<file path="config.mk">
export PLATFORM = ihp-sg13g2
export DESIGN_NAME = boot_uart_arbiter
export DESIGN_NICKNAME = d
export VERILOG_FILES = /design/src/rtl/boot_uart_arbiter.sv
export SDC_FILE = /design/constraint.sdc
export NUM_CORES = 1
export LEC_CHECK = 0
export BUFFER_PORTS_ARGS = -buffer_cell sg13g2_buf_1
export CAP_MARGIN = 20
export CORE_UTILIZATION = 45
export CTS_BUF_LIST = sg13g2_buf_8
export CTS_CLUSTER_SIZE = 4
export DETAILED_ROUTE_END_ITERATION = 10
export MAX_ROUTING_LAYER = Metal4
export PLACE_DENSITY_LB_ADDON = 0.3
export SYNTH_ARGS = -nofsm -noshare
export SYNTH_HDL_FRONTEND = slang
export SYNTH_SLANG_ARGS = --single-unit
</file>
<file path="constraint.sdc">
create_clock -name CLK -period 4.1 [get_ports CLK]
set_input_delay 0.82 -clock CLK [delete_from_list [all_inputs] [get_ports CLK]]
set_output_delay 0.82 -clock CLK [all_outputs]
set_load 0.05 [all_outputs]
</file>
<file path="src/rtl/boot_uart_arbiter.sv">
`default_nettype none
// ============================================================================
//  Module   : boot_uart_arbiter
//  Brief    : Routes the UART byte stream to the instruction-memory loader,
//             then to a CPU input FIFO once the program image is in place.
//  Revision : 1.0
// ============================================================================
module boot_uart_arbiter #(
  parameter int MEM_INST_SIZE = 1024,
  parameter int ADDR_W        = 10,
  parameter int FIFO_DEPTH    = 16
) (
  input  logic              CLK,
  input  logic              RST_N,
  input  logic [7:0]        rx_data,
  input  logic              rx_valid,
  output logic              imem_we,
  output logic [ADDR_W-1:0] imem_addr,
  output logic [31:0]       imem_wdata,
  output logic              cpu_run,
  output logic [7:0]        in_data,
  output logic              in_valid,
  input  logic              in_ready,
  output logic              rx_overflow,
  output logic              load_error,
  output logic [1:0]        state
);

  localparam int                c_ptr_w     = $clog2(FIFO_DEPTH);
  localparam logic [31:0]       c_max_words = 32'(MEM_INST_SIZE);
  localparam logic [ADDR_W:0]   c_idx_one   = (ADDR_W+1)'(1);
  localparam logic [c_ptr_w-1:0] c_ptr_one  = c_ptr_w'(1);
  localparam logic [c_ptr_w:0]  c_cnt_one   = (c_ptr_w+1)'(1);
  localparam logic [c_ptr_w:0]  c_fifo_full = (c_ptr_w+1)'(FIFO_DEPTH);

  typedef enum logic [1:0] {
    S_HDR  = 2'd0,
    S_BODY = 2'd1,
    S_RUN  = 2'd2,
    S_ERR  = 2'd3
  } state_t;

  state_t r_state, w_state_nxt;

  logic [1:0]        r_byte_cnt;
  logic [23:0]       r_shift;
  logic [ADDR_W:0]   r_words;
  logic [ADDR_W:0]   r_word_idx;
  logic              r_run_pend;

  logic              w_loading;
  logic              w_byte_last;
  logic [31:0]       w_word;
  logic              w_hdr_zero;
  logic              w_hdr_big;
  logic [ADDR_W:0]   w_idx_inc;
  logic              w_body_done;

  assign w_loading   = (r_state == S_HDR) || (r_state == S_BODY);
  assign w_byte_last = rx_valid && w_loading && (r_byte_cnt == 2'd3);
  assign w_word      = {r_shift, rx_data};
  assign w_hdr_zero  = (w_word == 32'd0);
  assign w_hdr_big   = (w_word > c_max_words);
  assign w_idx_inc   = r_word_idx + c_idx_one;
  assign w_body_done = (w_idx_inc == r_words);
  assign state       = r_state;

  always_ff @(posedge CLK or negedge RST_N) begin
    if (!RST_N) r_state <= S_HDR;
    else        r_state <= w_state_nxt;
  end

  always_comb begin
    w_state_nxt = r_state;
    case (r_state)
      S_HDR: begin
        if (w_byte_last) begin
          if (w_hdr_zero)     w_state_nxt = S_RUN;
          else if (w_hdr_big) w_state_nxt = S_ERR;
          else                w_state_nxt = S_BODY;
        end
      end
      S_BODY:  if (w_byte_last && w_body_done) w_state_nxt = S_RUN;
      default: w_state_nxt = r_state;
    endcase
  end

  // Loader datapath; cpu_run lags the final write pulse by one cycle.
  always_ff @(posedge CLK or negedge RST_N) begin
    if (!RST_N) begin
      r_byte_cnt <= 2'd0;
      r_shift    <= 24'd0;
      r_words    <= '0;
      r_word_idx <= '0;
      r_run_pend <= 1'b0;
      imem_we    <= 1'b0;
      imem_addr  <= '0;
      imem_wdata <= 32'd0;
      cpu_run    <= 1'b0;
      load_error <= 1'b0;
    end else begin
      imem_we    <= 1'b0;
      r_run_pend <= (r_state == S_BODY) && w_byte_last && w_body_done;
      if (rx_valid && w_loading) begin
        r_byte_cnt <= r_byte_cnt + 2'd1;
        r_shift    <= {r_shift[15:0], rx_data};
      end
      if ((r_state == S_HDR) && w_byte_last) begin
        r_words    <= w_word[ADDR_W:0];
        r_word_idx <= '0;
      end
      if ((r_state == S_BODY) && w_byte_last) begin
        imem_we    <= 1'b1;
        imem_addr  <= r_word_idx[ADDR_W-1:0];
        imem_wdata <= w_word;
        r_word_idx <= w_idx_inc;
      end
      if (r_run_pend || ((r_state == S_HDR) && w_byte_last && w_hdr_zero))
        cpu_run <= 1'b1;
      if (w_state_nxt == S_ERR)
        load_error <= 1'b1;
    end
  end

  logic [7:0]         r_mem [FIFO_DEPTH];
  logic [c_ptr_w-1:0] r_wr_ptr, r_rd_ptr, w_rd_nxt;
  logic [c_ptr_w:0]   r_count, w_count_nxt;
  logic               w_run, w_full, w_pop, w_push, w_drop, w_bypass;
  logic [7:0]         w_head_nxt;

  assign w_run    = (r_state == S_RUN);
  assign w_full   = (r_count == c_fifo_full);
  assign w_pop    = in_valid && in_ready;
  assign w_push   = rx_valid && w_run && (!w_full || w_pop);
  assign w_drop   = rx_valid && w_run && w_full && !w_pop;
  // The incoming byte becomes head directly when nothing older remains.
  assign w_bypass = w_push && ((r_count == '0) || ((r_count == c_cnt_one) && w_pop));

  always_comb begin
    w_count_nxt = r_count;
    if (w_push && !w_pop)      w_count_nxt = r_count + c_cnt_one;
    else if (w_pop && !w_push) w_count_nxt = r_count - c_cnt_one;
    w_rd_nxt   = w_pop ? (r_rd_ptr + c_ptr_one) : r_rd_ptr;
    w_head_nxt = in_data;
    if (w_count_nxt != '0)
      w_head_nxt = w_bypass ? rx_data : r_mem[w_rd_nxt];
  end

  always_ff @(posedge CLK) begin
    if (w_push) r_mem[r_wr_ptr] <= rx_data;
  end

  always_ff @(posedge CLK or negedge RST_N) begin
    if (!RST_N) begin
      r_wr_ptr    <= '0;
      r_rd_ptr    <= '0;
      r_count     <= '0;
      in_valid    <= 1'b0;
      in_data     <= 8'd0;
      rx_overflow <= 1'b0;
    end else begin
      if (w_push) r_wr_ptr <= r_wr_ptr + c_ptr_one;
      r_rd_ptr <= w_rd_nxt;
      r_count  <= w_count_nxt;
      in_valid <= w_run && (w_count_nxt != '0);
      in_data  <= w_head_nxt;
      if (w_drop) rx_overflow <= 1'b1;
    end
  end

endmodule
`default_nettype wire

</file>
<file path="ihp-sg13g2_excerpts/config.mk">
# Some lines of ihp-sg13g2/config.mk
# A value set with ?= is a default, which the design's own settings replace.
export DONT_USE_CELLS += \
sg13g2_lgcp_1 \
sg13g2_sighold \
sg13g2_slgcp_1 \
sg13g2_dfrbp_2
export IO_PLACER_V ?= Metal2
export IO_PLACER_H ?= Metal3
export CORE_MARGIN ?= 17.5
export PLACE_DENSITY ?= 0.65
export MIN_ROUTING_LAYER    ?= Metal2
export MAX_ROUTING_LAYER    ?= Metal5
</file>
<file path="ihp-sg13g2_excerpts/tech.lef">
# Some lines of ihp-sg13g2/lef/sg13g2_tech.lef
LAYER Metal1
  TYPE ROUTING ;
  DIRECTION HORIZONTAL ;
  PITCH 0.42 ;
  WIDTH 0.16 ;
END Metal1
LAYER Metal2
  TYPE ROUTING ;
  DIRECTION VERTICAL ;
  PITCH 0.48 ;
  WIDTH 0.20 ;
END Metal2
LAYER Metal3
  TYPE ROUTING ;
  DIRECTION HORIZONTAL ;
  PITCH 0.42 ;
  WIDTH 0.20 ;
END Metal3
LAYER Metal4
  TYPE ROUTING ;
  DIRECTION VERTICAL ;
  PITCH 0.48 ;
  WIDTH 0.20 ;
END Metal4
LAYER Metal5
  TYPE ROUTING ;
  DIRECTION HORIZONTAL ;
  PITCH 0.42 ;
  WIDTH 0.20 ;
END Metal5
# Some lines of ihp-sg13g2/lef/sg13g2_stdcell.lef
SITE CoreSite
  CLASS CORE ;
  SIZE 0.48 BY 3.78 ;
END CoreSite
</file>
<file path="ihp-sg13g2_excerpts/setRC.tcl">
# Some lines of ihp-sg13g2/setRC.tcl
# Resistance in kohm and capacitance in pF, per um of wire. Final timing uses extracted values instead.
set_layer_rc -layer Metal2 -resistance 2.53519E-03 -capacitance 1.69121E-04
set_layer_rc -layer Metal3 -resistance 1.54329E-03 -capacitance 1.82832E-04
set_layer_rc -layer Metal4 -resistance 6.31424E-04 -capacitance 1.66454E-04
set_layer_rc -layer Metal5 -resistance 6.84051E-04 -capacitance 8.57431E-05
set_wire_rc -signal -resistance 2.07259E-03 -capacitance 1.73072E-04
set_wire_rc -clock -resistance 2.48603E-03 -capacitance 1.44812E-04
</file>
<file path="ihp-sg13g2_excerpts/cells.lib">
/* An excerpt, not the whole library; the values are those that the flow read. Cells: for some kinds
   of gate, the type with the most instances after synthesis of run 1. It also covers part of the
   worst setup path after layout of run 1. Some of that path's arcs have their delay table, in full.
   Of an arc's conditions, only those that set its delay on the path are kept. The other tables are
   samples, cut to their first index points. Other cells, attributes and tables are omitted. */
/* ihp-sg13g2/lib/sg13g2_stdcell_typ_1p20V_25C.lib */
library (sg13g2_stdcell_typ_1p20V_25C) {
  delay_model : table_lookup;
  capacitive_load_unit (1,pf);
  leakage_power_unit : "1pW";
  time_unit : "1ns";
  voltage_unit : "1V";
  nom_temperature : 25;
  nom_voltage : 1.2;
  operating_conditions (sg13g2_stdcell_typ_1p20V_25C) {
    process : 1;
    temperature : 25;
    voltage : 1.2;
  }
  lu_table_template (TIMING_DELAY_7x7ds1) {
    variable_1 : input_net_transition;
    variable_2 : total_output_net_capacitance;
  }
  power_lut_template (passive_POWER_7x1ds1) {
    variable_1 : input_transition_time;
  }
  cell (sg13g2_a221oi_1) {
    area : 14.5152;
    pin (Y) {
      direction : "output";
      function : "!((A1*A2)+(B1*B2)+C1)";
      timing () {
        related_pin : "A1";
        timing_sense : negative_unate;
        timing_type : combinational;
        when : "(A2 * B1 * !B2 * !C1)";
        cell_rise (TIMING_DELAY_7x7ds1) {
          index_1 ("0.0186, 0.0966, 0.174, 0.3294, 0.6408, 1.263, 2.5074");
          index_2 ("0.001, 0.0234, 0.039, 0.0648, 0.108, 0.18, 0.3");
          values ( \
            "0.10679, 0.30735, 0.444921, 0.671691, 1.05128, 1.68375, 2.7378", \
            "0.135137, 0.3378, 0.475713, 0.703604, 1.08316, 1.71695, 2.77014", \
            "0.154811, 0.360753, 0.498959, 0.72667, 1.1073, 1.73988, 2.79421", \
            "0.183059, 0.401952, 0.541986, 0.770378, 1.15091, 1.784, 2.83895", \
            "0.219355, 0.471195, 0.61993, 0.854234, 1.2376, 1.87153, 2.92674", \
            "0.256057, 0.574737, 0.74316, 0.998888, 1.39894, 2.04265, 3.09675", \
            "0.29415, 0.717137, 0.92849, 1.22462, 1.67253, 2.3567, 3.43885" \
          );
        }
      }
    }
    pin (A1) {
      direction : "input";
      capacitance : 0.00296655;
    }
    pin (A2) {
      direction : "input";
      capacitance : 0.00300247;
    }
    pin (B1) {
      direction : "input";
      capacitance : 0.00292453;
    }
    pin (B2) {
      direction : "input";
      capacitance : 0.00302059;
    }
    pin (C1) {
      direction : "input";
      capacitance : 0.0028559;
    }
  }
  cell (sg13g2_buf_2) {
    area : 9.072;
    cell_leakage_power : 181.545;
    pin (X) {
      direction : "output";
      function : "A";
    }
    pin (A) {
      direction : "input";
      capacitance : 0.00261926;
    }
  }
  cell (sg13g2_dfrbpq_1) {
    area : 48.9888;
    cell_leakage_power : 510.516;
    pin (Q) {
      direction : "output";
      function : "IQ";
    }
    pin (CLK) {
      direction : "input";
      capacitance : 0.00276968;
      internal_power () {
        rise_power (passive_POWER_7x1ds1) {
          index_1 ("0.0186, 0.0966");
          values ( \
            "0.0110468, 0.0106605" \
          );
        }
      }
    }
    pin (D) {
      direction : "input";
      capacitance : 0.00141962;
    }
    pin (RESET_B) {
      direction : "input";
      capacitance : 0.00508666;
    }
    ff (IQ,IQN) {
      clear : "RESET_B'";
      clocked_on : "CLK";
      next_state : "D";
    }
  }
  cell (sg13g2_inv_1) {
    area : 5.4432;
    cell_leakage_power : 63.0032;
    pin (Y) {
      direction : "output";
      function : "!(A)";
    }
    pin (A) {
      direction : "input";
      capacitance : 0.00286745;
    }
  }
  cell (sg13g2_mux2_1) {
    area : 18.144;
    cell_leakage_power : 246.339;
    pin (X) {
      direction : "output";
      function : "(!S*A0)+(S*A1)";
    }
    pin (A0) {
      direction : "input";
      capacitance : 0.00278055;
    }
    pin (A1) {
      direction : "input";
      capacitance : 0.00288461;
    }
    pin (S) {
      direction : "input";
      capacitance : 0.00505031;
    }
  }
  cell (sg13g2_nand2_1) {
    area : 7.2576;
    cell_leakage_power : 81.2456;
    pin (Y) {
      direction : "output";
      function : "!(A*B)";
    }
    pin (A) {
      direction : "input";
      capacitance : 0.00288593;
    }
    pin (B) {
      direction : "input";
      capacitance : 0.00297812;
    }
  }
  cell (sg13g2_or2_1) {
    area : 9.072;
    pin (X) {
      direction : "output";
      function : "(A+B)";
      timing () {
        related_pin : "B";
        timing_sense : positive_unate;
        timing_type : combinational;
        cell_fall (TIMING_DELAY_7x7ds1) {
          index_1 ("0.0186, 0.0966, 0.174, 0.3294, 0.6408, 1.263, 2.5074");
          index_2 ("0.001, 0.0234, 0.039, 0.0648, 0.108, 0.18, 0.3");
          values ( \
            "0.0860163, 0.150795, 0.186651, 0.244755, 0.340859, 0.500857, 0.767174", \
            "0.117977, 0.183621, 0.219802, 0.277703, 0.373874, 0.533891, 0.800031", \
            "0.140645, 0.207804, 0.244218, 0.302437, 0.398807, 0.558768, 0.825166", \
            "0.173712, 0.24389, 0.280525, 0.338969, 0.435678, 0.595908, 0.862273", \
            "0.219241, 0.296161, 0.333912, 0.39195, 0.488291, 0.648049, 0.914875", \
            "0.278542, 0.368128, 0.406942, 0.465618, 0.561354, 0.720658, 0.987016", \
            "0.355177, 0.464747, 0.507278, 0.568846, 0.667107, 0.827075, 1.09223" \
          );
        }
      }
    }
    pin (A) {
      direction : "input";
      capacitance : 0.00246875;
    }
    pin (B) {
      direction : "input";
      capacitance : 0.00229712;
    }
  }
  cell (sg13g2_xor2_1) {
    area : 14.5152;
    pin (X) {
      direction : "output";
      function : "(A^B)";
      timing () {
        related_pin : "B";
        timing_sense : non_unate;
        timing_type : combinational;
        cell_rise (TIMING_DELAY_7x7ds1) {
          index_1 ("0.0186, 0.0966, 0.174, 0.3294, 0.6408, 1.263, 2.5074");
          index_2 ("0.001, 0.0234, 0.039, 0.0648, 0.108, 0.18, 0.3");
          values ( \
            "0.0503842, 0.183117, 0.273298, 0.42212, 0.670837, 1.08611, 1.77777", \
            "0.0767082, 0.215298, 0.305925, 0.455268, 0.704626, 1.11947, 1.81107", \
            "0.0917659, 0.242442, 0.334193, 0.483548, 0.733268, 1.14924, 1.83965", \
            "0.110112, 0.290423, 0.388171, 0.540913, 0.791505, 1.20698, 1.89884", \
            "0.129515, 0.36617, 0.480128, 0.647618, 0.907891, 1.32669, 2.01918", \
            "0.146347, 0.473285, 0.617567, 0.817638, 1.10967, 1.55317, 2.25524", \
            "0.167825, 0.612529, 0.808798, 1.06911, 1.42587, 1.9389, 2.69711" \
          );
        }
      }
    }
    pin (A) {
      direction : "input";
      capacitance : 0.00574527;
    }
    pin (B) {
      direction : "input";
      capacitance : 0.00513561;
    }
  }
}
</file>
---- Cells and area after synthesis of run 1, for the excerpt's cell types ----
cells by type
  cell type                      number  total area (µm²)
  dfrbpq_1                       247     12100.2
  mux2_1                         239     4336.4
  inv_1                          42      228.6
  buf_2                          38      344.7
  nand2_1                        35      254.0
  or2_1                          21      190.5
  a221oi_1                       20      290.3
  xor2_1                         6       87.1
  types not in the excerpt (30)  367     4110.8
  total                          1015    21942.7

---- Slew, load and delay along the final worst setup path of run 1 ----
Extracted parasitics: loads include the wires, and delays are computed at the effective capacitance, not at the whole load.
start of the path
  path type ............................... input -> register
  input arrival ........................... 0.8200 ns
arc by arc
  cell type  timing arc  edges         wire delay to the input (ns)  input transition (ns)  fanout  output load (pF)  cell delay (ns)  output arrival (ns)
  buf_1      A -> X      rise -> rise  0.0002                        0.0004                 8       0.0362            0.1426           0.9628
  nand4_1    B -> Y      rise -> fall  0.0010                        0.1528                 1       0.0064            0.1568           1.1206
  xor2_1     B -> X      fall -> rise  0.0000                        0.1172                 5       0.0448            0.3469           1.4675
  buf_1      A -> X      rise -> rise  0.0002                        0.3891                 8       0.0935            0.4044           1.8722
  mux4_1     S0 -> X     rise -> fall  0.0024                        0.3834                 1       0.0082            0.3325           2.2070
  or2_1      B -> X      fall -> fall  0.0002                        0.0594                 1       0.0076            0.1219           2.3291
  a221oi_1   A1 -> Y     fall -> rise  0.0001                        0.0404                 1       0.0089            0.1854           2.5146
  a221oi_1   B1 -> Y     rise -> fall  0.0001                        0.1744                 1       0.0025            0.1055           2.6202
end of the path
  arrival ................................. 2.6202 ns
  data required time ...................... 4.2808 ns
  slack ................................... 1.6606 ns

==> results.toml, run 1 <==
[min_path]
min_to = "rx_overflow"
worstHoldStart = "rx_overflow"
holdPathStages = 2
min_path_type = "reg -> reg"

[floorplan]
die_h_microns = 256
fp.dieW_microns = 256
core_sq_mm = 0.0483
row_count = 58
die_area_sq_mm = 0.0654
ios = 69
start_util_pct = 45.4
tapCellCount = 0

[yosys]
ys_top_cells_by_area = "dfrbpq_1, mux2_1, mux4_1"
netlist_instances = 1015
ys_seq_elements = 247
avgSynthCellArea_sq_um = 21.6
synth_top_area_share_pct = 55.1
yosys_warnings = 1
synth_top_cell_by_area = "dfrbpq_1"
seq_area_frac_synth_pct = 55.1
synth_area_sq_mm = 0.0219
synthDistinctLibCells = 38
ys.flop_type = "dfrbpq_1"

[global_routing]
grtUsageTotal_pct = 10.7
grt_pass1_wl_microns = 58800
overflow = 0
grt_max_degree = 17
antenna_found_initial = 0
grt_pass1_vias = 8453

[final_layout]
nets = 1291
diodes = 0
n_fill_cell = 2614
final_util_pct = 51.4
drive_gt1_share_pct = 7.27
area_delta_synth_final_pct = 13.2

[timing]
fmax_ghz = 0.410
tns_ns = 0
maxSlewViolCount = 0
slew_headroom_pct = 69.0
drv_fanout = 1
worstMarginPinSlew_ns = 0.777
finalHoldViolCount = 0
finalSetupViolations = 0
fin_crit_ns = 2.44
rsz0062_at_grt = "no"
layout_worst_path_cycle_share_pct = 59.5
fin_skew_ns = 0.0104

[clock_network]
cts_inserted_buffers = 79
clock_path_buffers = 3
cts_tree = "done"
clkLatencyLatePin_ns = 0.32
postCtsHoldBufs = 0
cts.clk_slew.worst_paths_ns = 0.03
cts.repair.resized = 0
cts.sinks = 247
cts.root.buffer_cell = "buf_8"
cts_setup_buffers = 0
htree_levels = 4

[detailed_routing]
vias_per_cell = 6.21
drc_errors = 0
first_pass_iters = 5
drt_wl_total_microns = 38200
avgRoutedWirePerCell_microns = 29.9
vias = 7952
drtIter0Drc = 442
ant_nets = 0

[worst_setup_path]
cp.arrival_ns = 2.62
cp_max_fo = 8
r2r_start = "r_rd_ptr[0]"
cp_top_family = "buffers and inverters"
cp-startpoint = "in_ready"
critPathKind = "in -> reg"
crit_required_ns = 4.28
max_stage_delay_ns = 0.40
critPathSlowestCell = "buf_1"
crit_chain = "buf_1, nand4_1, xor2_1, buf_1, mux4_1, or2_1, a221oi_1, a221oi_1"
rrSetupSlack_ns = 2.04
crit_path_end_kind = "flop"
r2r_cells = 7
startpoint_type = "input port"
r2r_end = "in_data[6]"
crit_buf_inv = 2

[job]
cap_violations = 0

[placed_design]
detailed_place_hpwl_microns = 28500
io_buffers = 68
gp_congestion = 0.593

[outcome]
outcome = "finished with violations"
violations = "fanout limit"

[power_and_ir_drop]
powerDensity_mw_per_mm2 = 370
ir_drop_mv = 5.57
p_leak_uw = 1.62
[report_power, final]
group / switching, uW / internal (uW) / total (uW)
sequential: 364 / 4300 / 4660
clock: 742 / 1440 / 2190
combinational: 1280 / 1050 / 2330
[flip-flops by register name, indices dropped and copies added (netlist names), 2 cells and up]
register / cells
imem_wdata: 32
r_count: 5
r_words: 11
r_word_idx: 11
r_shift: 24
in_data: 8
r_wr_ptr: 4
r_mem: 128
r_rd_ptr: 4
r_byte_cnt: 2
imem_addr: 10
state: 2
[through the flow]
stage	setup WS [ns]	hold WS [ns]	total power, uW	instance area, sq um	cells
floorplan	2.00	0.269	6540	22900	1142
global placement	1.40	0.277	6980	22900	1198
detailed placement	1.32	0.278	7030	22900	1198
CTS	1.67	0.285	9220	24800	1280
global route	1.54	0.296	9570	24800	1280
finish	1.66	0.278	9180	24800	1280
[placed cells by master (no fill, tap or decap)]
cell type	n
o21ai_1	34
xnor2_1	21
a21oi_2	4
nor2_2	3
inv_4	1
nor4_2	2
mux2_1	239
nand2b_1	21
a22oi_1	17
inv_1	43
a221oi_1	20
nand2_1	35
xor2_1	6
dfrbpq_1	247
nor3_1	33
inv_2	1
nor4_1	10
nor3_2	1
buf_8	81
nand3b_1	5
and4_1	4
nor2_1	32
nand4_1	9
or2_1	21
mux4_1	10
a21o_1	17
nand3_1	24
or4_1	2
a21oi_1	24
and3_1	6
tiehi	128
or3_1	2
and2_1	15
nor2b_1	5
buf_1	157
[final cells by class]
| type | count | area [sq um] | area share, % |
|---|---|---|---|
| clock inverters | 1 | 5.44 | 0.0219 |
| multi-input cells | 622 | 8500 | 34.2 |
| flip-flops and latches | 247 | 12100 | 48.7 |
| repair buffers | 157 | 1140 | 4.59 |
| clock buffers | 81 | 1910 | 7.69 |
| inverters | 44 | 247 | 0.994 |
| tie cells | 128 | 929 | 3.74 |
[synthesized netlist by cell type, types with 10 or more instances]
master / instances
a21oi_1: 24
o21ai_1: 34
nor2_1: 32
a22oi_1: 17
nor4_1: 10
buf_2: 38
mux2_1: 239
nand2b_1: 21
buf_4: 16
xnor2_1: 21
or2_1: 21
a221oi_1: 20
and2_1: 15
mux4_1: 10
a21o_1: 17
dfrbpq_1: 247
inv_1: 42
buf_1: 38
nand2_1: 35
nor3_1: 33
nand3_1: 24
[worst register-to-register path, delay by kind of cell, from the launching register on]
kind	cells	stage delay, ns
mux	1	0.33
xor+xnor	1	0.35
flops	1	0.26
compound gates	2	0.30
simple gates	2	0.28
buf+inv	1	0.40
[worst max path at each step]
stage,endpoint,depth (start not counted)
3_5_place_dp,in_data[7],8
2_1_floorplan,in_data[1],8
4_1_cts,in_data[6],8
3_3_place_gp,in_data[7],8
5_1_grt,r_mem[3][3],6
6_report,in_data[6],8
[cell families (layout without fill, tap and decap cells)]
family          Yosys count  in the layout  synth area share [%]
compound gates          116            116                  5.81
xor+xnor                 27             27                  1.79
buf+inv                 145            283                  6.08
flops                   247            247                  55.1
mux                     249            249                  21.5
other cells               1            128                0.0331
simple gates            230            230                  9.65
[per-layer routing]
layer	track usage [%]	wire, microns	part of all wire [%]
Metal2	18.5	19700	51
Metal3	12.9	17500	46
Metal4	0.0994	1020	2.7
Metal5	-	0	0
Note: power is estimated with default switching activity, not from simulation.
==> inputs of run 2 (changes only) <==
Settings changed: ABC_AREA set to 1.
Clock period 4.1 ns to 2.4 ns, I/O delays scaled along.
==> run 2 against run 1 <==
Compared with the run above:
- the flow still finishes with violations (fanout limit)
- worst setup slack lost 1.2 ns
- first-iteration DRC count rose by 8.4%
- synthesized area shrank 3.9%
- sequential share of layout area up 0.15 points
- clock power rose by 71%
- sequential power up 78%
- highest routed layer unchanged
- sequential cell count unchanged
- clock skew up 0.0016 ns
==> results.toml, run 2 <==
[worst_setup_path]
critPathKind = "in -> reg"
startpoint_type = "input port"
crit_path_end_kind = "flop"
r2r_start = "in_valid"
crit_required_ns = 2.60
cp-startpoint = "in_ready"
cp.arrival_ns = 2.11
cp_max_fo = 8

[power_and_ir_drop]
sw_frac_of_total_pct = 28.9
p_leak_uw = 1.44
comb_power_share_pct = 26.4
pwr-share-clk_pct = 22.9
powerDensity_mw_per_mm2 = 662
ir_drop_mv = 19.7
internal_power_uw = 11600
p_switching_uw = 4740
p_seq_share_pct = 50.7

[final_layout]
diodes = 0
largestRegisters = "r_mem x128, imem_wdata x32, r_shift x24"
nets = 1659
largest_register_ffs = 128
final_util_pct = 54.1
drive_gt1_share_pct = 7.22
top_register = "r_mem"
final_cell_mix = "nand2_1, dfrbpq_1, buf_1"
area_delta_synth_final_pct = 17.3
n_fill_cell = 2564
final_common_cell = "nand2_1"

[timing]
rsz0062_at_grt = "no"
finalSetupViolations = 0
fin_crit_ns = 1.91
slew_headroom_pct = 86.8
fmax_ghz = 0.523
drv_fanout = 1
finalHoldViolCount = 0
fin_skew_ns = 0.0121
maxSlewViolCount = 0
worstMarginPinSlew_ns = 0.331
tns_ns = 0
layout_worst_path_cycle_share_pct = 79.7

[clock_network]
cts.clk_slew.worst_paths_ns = 0.02
htree_levels = 4
cts_setup_buffers = 0
cts.repair.resized = 0
clock_path_buffers = 3
cts_tree = "done"
cts.sinks = 247
postCtsHoldBufs = 0
cts.root.buffer_cell = "buf_8"
clkLatencyLatePin_ns = 0.32
cts_inserted_buffers = 79

[yosys]
synth_common_cells = "nand2_1, dfrbpq_1, o21ai_1, nor2_1, nand3_1"
ys_top_cells_by_area = "dfrbpq_1, nand2_1, o21ai_1"
seq_area_frac_synth_pct = 57.4
ys_seq_elements = 247
yosysMostFrequentCell = "nand2_1"
synth_xor_area_share_pct = 1.58
synth_top_cell_by_area = "dfrbpq_1"
netlist_instances = 1299
synth_comb_area_leader = "simple AND/OR/NAND/NOR gates"
synth_area_sq_mm = 0.0211
yosys.area_share.simple_pct = 22.2
synth-compound-area-share_pct = 11.9
synthDistinctLibCells = 32
synth.area.mux_share_pct = 0.172
avgSynthCellArea_sq_um = 16.2
synth_top_area_share_pct = 57.4
ys.flop_type = "dfrbpq_1"
yosys_warnings = 1

[detailed_routing]
ant_nets = 0
avgRoutedWirePerCell_microns = 25.5
first_pass_iters = 5
drtIter0Drc = 479
vias_per_cell = 5.87
wl_metal3_microns = 19200
wl_metal4_microns = 1490
metal2Wirelength_microns = 21300
drt_wl_total_microns = 42000
drc_errors = 0
vias = 9667

[outcome]
violations = "fanout limit"
outcome = "finished with violations"

[global_routing]
grt_pass1_wl_microns = 65000
grt_max_degree = 17
antenna_found_initial = 0
grt_pass1_vias = 9854
grtUsageTotal_pct = 12.2
overflow = 0

[floorplan]
die_h_microns = 252
row_count = 56
start_util_pct = 46.1
core_sq_mm = 0.0457
tapCellCount = 0
die_area_sq_mm = 0.0633
fp.dieW_microns = 252
ios = 69

[min_path]
min_path_type = "reg -> reg"
worstHoldStart = "rx_overflow"

[placed_design]
io_buffers = 68
detailed_place_hpwl_microns = 32500
gp_congestion = 0.539

[job]
cap_violations = 0
[run 2: changes by cell type after synthesis, moves of 13 or more]
cell,before,now
nand3_1,24,95
nor2_1,32,107
a22oi_1,17,0
inv_1,42,84
nor3_1,33,2
a221oi_1,20,0
a21oi_1,24,74
o21ai_1,34,201
or2_1,21,0
mux2_1,239,2
nand2b_1,21,75
a21o_1,17,2
and2_1,15,2
nand2_1,35,253
[run 2: routing by layer]
metal / GRT usage (%) / vias to the layer above / part of all wire, %
Metal1: - / 5015 / -
Metal2: 21.1 / 4418 / 51
Metal3: 14.8 / 234 / 46
Metal4: 0 / 0 / 3.5
Metal5: - / - / 0
[run 2: cell families (layout without fill, tap and decap cells)]
family          count (synthesis)  count (layout)
xor+xnor                       23              23
flops                         247             247
buf+inv                       176             398
other cells                     1             128
mux                             2               2
compound gates                277             277
simple gates                  573             573
[run 2: metrics by stage]
step	cell area (sq um)	instances	total power, uW	hold slack [ns]	setup WS (ns)
6_report	24800	1648	16400	0.275	0.486
5_1_grt	24800	1648	17200	0.299	0.317
4_1_cts	24800	1648	16400	0.279	0.480
3_5_place_dp	22800	1566	12700	0.272	0.158
3_3_place_gp	22800	1566	12600	0.271	0.162
2_1_floorplan	22000	1426	11400	0.260	0.788
[run 2: worst max-delay path: stages]
cell and delay [ns]:
buf_1 0.06, nand2_2 0.09, inv_2 0.06, nand3_1 0.13, nand2b_1 0.12, nand2_1 0.30
buf_1 0.19, buf_1 0.19, nand2b_1 0.08, nand3_1 0.10, nand3_1 0.06, nand3_1 0.10
nand2_1 0.06, nand2_1 0.05, nand2_1 0.03
[run 2: area by class of cell]
| cell class | instances | area (sq um) | area share, % |
|---|---|---|---|
| Clock buffer | 81 | 1910 | 7.72 |
| Clock inverter | 1 | 5.44 | 0.0220 |
| Inverter | 92 | 526 | 2.13 |
| Multi-Input combinational cell | 875 | 7570 | 30.6 |
| Sequential cell | 247 | 12100 | 48.9 |
| Tie cell | 128 | 929 | 3.75 |
| Timing Repair Buffer | 224 | 1720 | 6.94 |
[run 2: path summary, 6_finish.rpt]
kind                                       end  slack (ns)  cells past startpoint
worst min-delay path               rx_overflow        0.27                      1
worst max-delay path                in_data[7]        0.49                     15
max in group asynchronous           in_data[4]        1.34                      3
worst min register to register     rx_overflow        0.27                      1
min in group asynchronous       imem_wdata[21]        0.47                      1
worst max register to register      in_data[7]        0.53                     14
[run 2: power by group through the flow]
stage	Clock [uW]	Combinational (uW)	Sequential, uW
2_1_floorplan	0	2620	8830
3_3_place_gp	0	4240	8330
3_5_place_dp	0	4320	8350
4_1_cts	3770	4340	8320
5_1_grt	3960	4820	8430
6_report	3750	4340	8310
==> inputs of run 3 (changes only) <==
Clock period 2.4 ns to 2 ns, I/O delays scaled along.
==> run 3 against run 2 <==
Compared with the run above:
- the run still ends with fanout limit unresolved
- clock power is 20% higher
- register-to-register slack got worse by 0.27 ns
- sequential power rose by 20%
- sequential cell count unchanged
- worst setup slack lost 0.23 ns
- via count down 1.5%
- worst hold slack improved by 0.0036 ns
- clock-buffer cell count stayed put
- critical path depth increased by 1
- highest routed layer unchanged
==> results.toml, run 3 (same netlist as run 2, synthesis figures left out) <==
[outcome]
outcome = "finished with violations"
violations = "fanout limit"

[detailed_routing]
wl_metal4_microns = 939
drt_wl_total_microns = 41600
avgRoutedWirePerCell_microns = 25.0
ant_nets = 0
metal2Wirelength_microns = 22700
wl_metal3_microns = 17900
drtIter0Drc = 495
vias = 9518
drc_errors = 0
first_pass_iters = 5
vias_per_cell = 5.73
top_layer = "Metal4"

[floorplan]
start_util_pct = 46.1
die_h_microns = 252
die_area_sq_mm = 0.0633
core_sq_mm = 0.0457
tapCellCount = 0
fp.dieW_microns = 252
row_count = 56
ios = 69

[worst_setup_path]
r2r_end = "in_data[6]"
crit_path_end_kind = "flop"
cp_max_fo = 8
rrSetupSlack_ns = 0.26
crit_required_ns = 2.20
r2r_start = "state[0]"
critPathCapture = "in_data[6]"
cp-startpoint = "state[0]"
r2r_cells = 16
critPathKind = "reg -> reg"
startpoint_type = "flop"
cp.arrival_ns = 1.94

[clock_network]
clock_path_buffers = 3
cts.root.buffer_cell = "buf_8"
cts_inserted_buffers = 79
postCtsHoldBufs = 0
cts_setup_buffers = 0
cts.repair.resized = 0
cts.sinks = 247
cts_tree = "done"
htree_levels = 4
cts.clk_slew.worst_paths_ns = 0.02
clkLatencyLatePin_ns = 0.32

[power_and_ir_drop]
internal_power_uw = 14000
p_switching_uw = 5740
sw_frac_of_total_pct = 29.0
comb_power_share_pct = 27.0
powerDensity_mw_per_mm2 = 790
ir_drop_mv = 39.1
p_leak_uw = 1.42
p_seq_share_pct = 50.3
pwr-share-clk_pct = 22.7

[timing]
fmax_ghz = 0.575
finalHoldViolCount = 0
hold_ws_ns = 0.278
rsz0062_at_grt = "no"
maxSlewViolCount = 0
fin_skew_ns = 0.0112
layout_worst_path_cycle_share_pct = 87.0
fin_crit_ns = 1.74
drv_fanout = 1
worstMarginPinSlew_ns = 0.327
slew_headroom_pct = 86.9
finalSetupViolations = 0

[final_layout]
final-seq-area_sq_mm = 0.0121
final_cell_mix = "nand2_1, dfrbpq_1, o21ai_1"
nets = 1671
final_common_cell = "nand2_1"
top_register = "r_mem"
drive_gt1_share_pct = 9.34
area_delta_synth_final_pct = 18.7
diodes = 0
final_util_pct = 54.8
multi_input_area_sq_mm = 0.00757
largestRegisters = "r_mem x128, imem_wdata x32, r_shift x24"
n_fill_cell = 2570
largest_register_ffs = 128

[global_routing]
grtUsageTotal_pct = 12.2
overflow = 0
grt_max_degree = 17
antenna_found_initial = 0
grt_pass1_wl_microns = 65800
grt_pass1_vias = 9889

[job]
cap_violations = 0

[placed_design]
gp_congestion = 0.576
io_buffers = 68
detailed_place_hpwl_microns = 32100

[min_path]
min_path_type = "reg -> reg"
run 3: how the worst min path moves through the flow:
stage,cells after the start,start,slack (ns),endpoint
floorplan,1,r_byte_cnt[1],0.26,r_byte_cnt[1]
global placement,1,rx_overflow,0.28,rx_overflow
detailed placement,1,rx_overflow,0.27,rx_overflow
finish,1,rx_overflow,0.28,rx_overflow
global route,3,rx_valid,0.29,r_byte_cnt[1]
CTS,1,rx_overflow,0.28,rx_overflow
run 3: worst max-delay path: stages (launching register included):
cell and delay (ns):
dfrbpq_1 0.19, inv_2 0.05, nand3_1 0.04, buf_1 0.16
nand2_1 0.13, nor2_1 0.13, nand2_1 0.08, xnor2_1 0.09
nand2_1 0.08, and2_1 0.08, nor2_1 0.06, nand2_1 0.07
nor2b_2 0.15, buf_2 0.16, nor2_1 0.06, nand2_1 0.04
nand2_1 0.04
run 3: layout make-up:
class,instances,area share (%)
Clock buffer,81,7.63
Clock inverter,1,0.0217
Inverter,92,2.10
Multi-Input combinational cell,875,30.2
Sequential cell,247,48.3
Tie cell,128,3.71
Timing Repair Buffer,236,8.03
run 3: routing by layer:
layer / GRT usage (%) / vias to the layer above
Metal5: - / -
Metal4: 0 / 0
Metal3: 14.0 / 160
Metal2: 22.0 / 4328
Metal1: - / 5030
run 3: power groups by stage:
stage | Combinational [uW] | Clock, uW | Sequential (uW)
3_5_place_dp | 5320 | 0 | 9980
2_1_floorplan | 3140 | 0 | 10600
6_report | 5350 | 4500 | 9940
3_3_place_gp | 5220 | 0 | 9960
4_1_cts | 5350 | 4530 | 9940
5_1_grt | 5940 | 4760 | 10100
run 3: through the flow:
stage	setup TNS, ns	power [uW]	area, sq um	instances	setup slack [ns]
finish	0	19800	25000	1660	0.260
detailed placement	-0.00562	15300	23100	1578	-0.00562
CTS	0	19800	25000	1660	0.260
floorplan	0	13700	22000	1426	0.456
global route	0	20800	25000	1660	0.0455
global placement	0	15200	23100	1578	0.0360
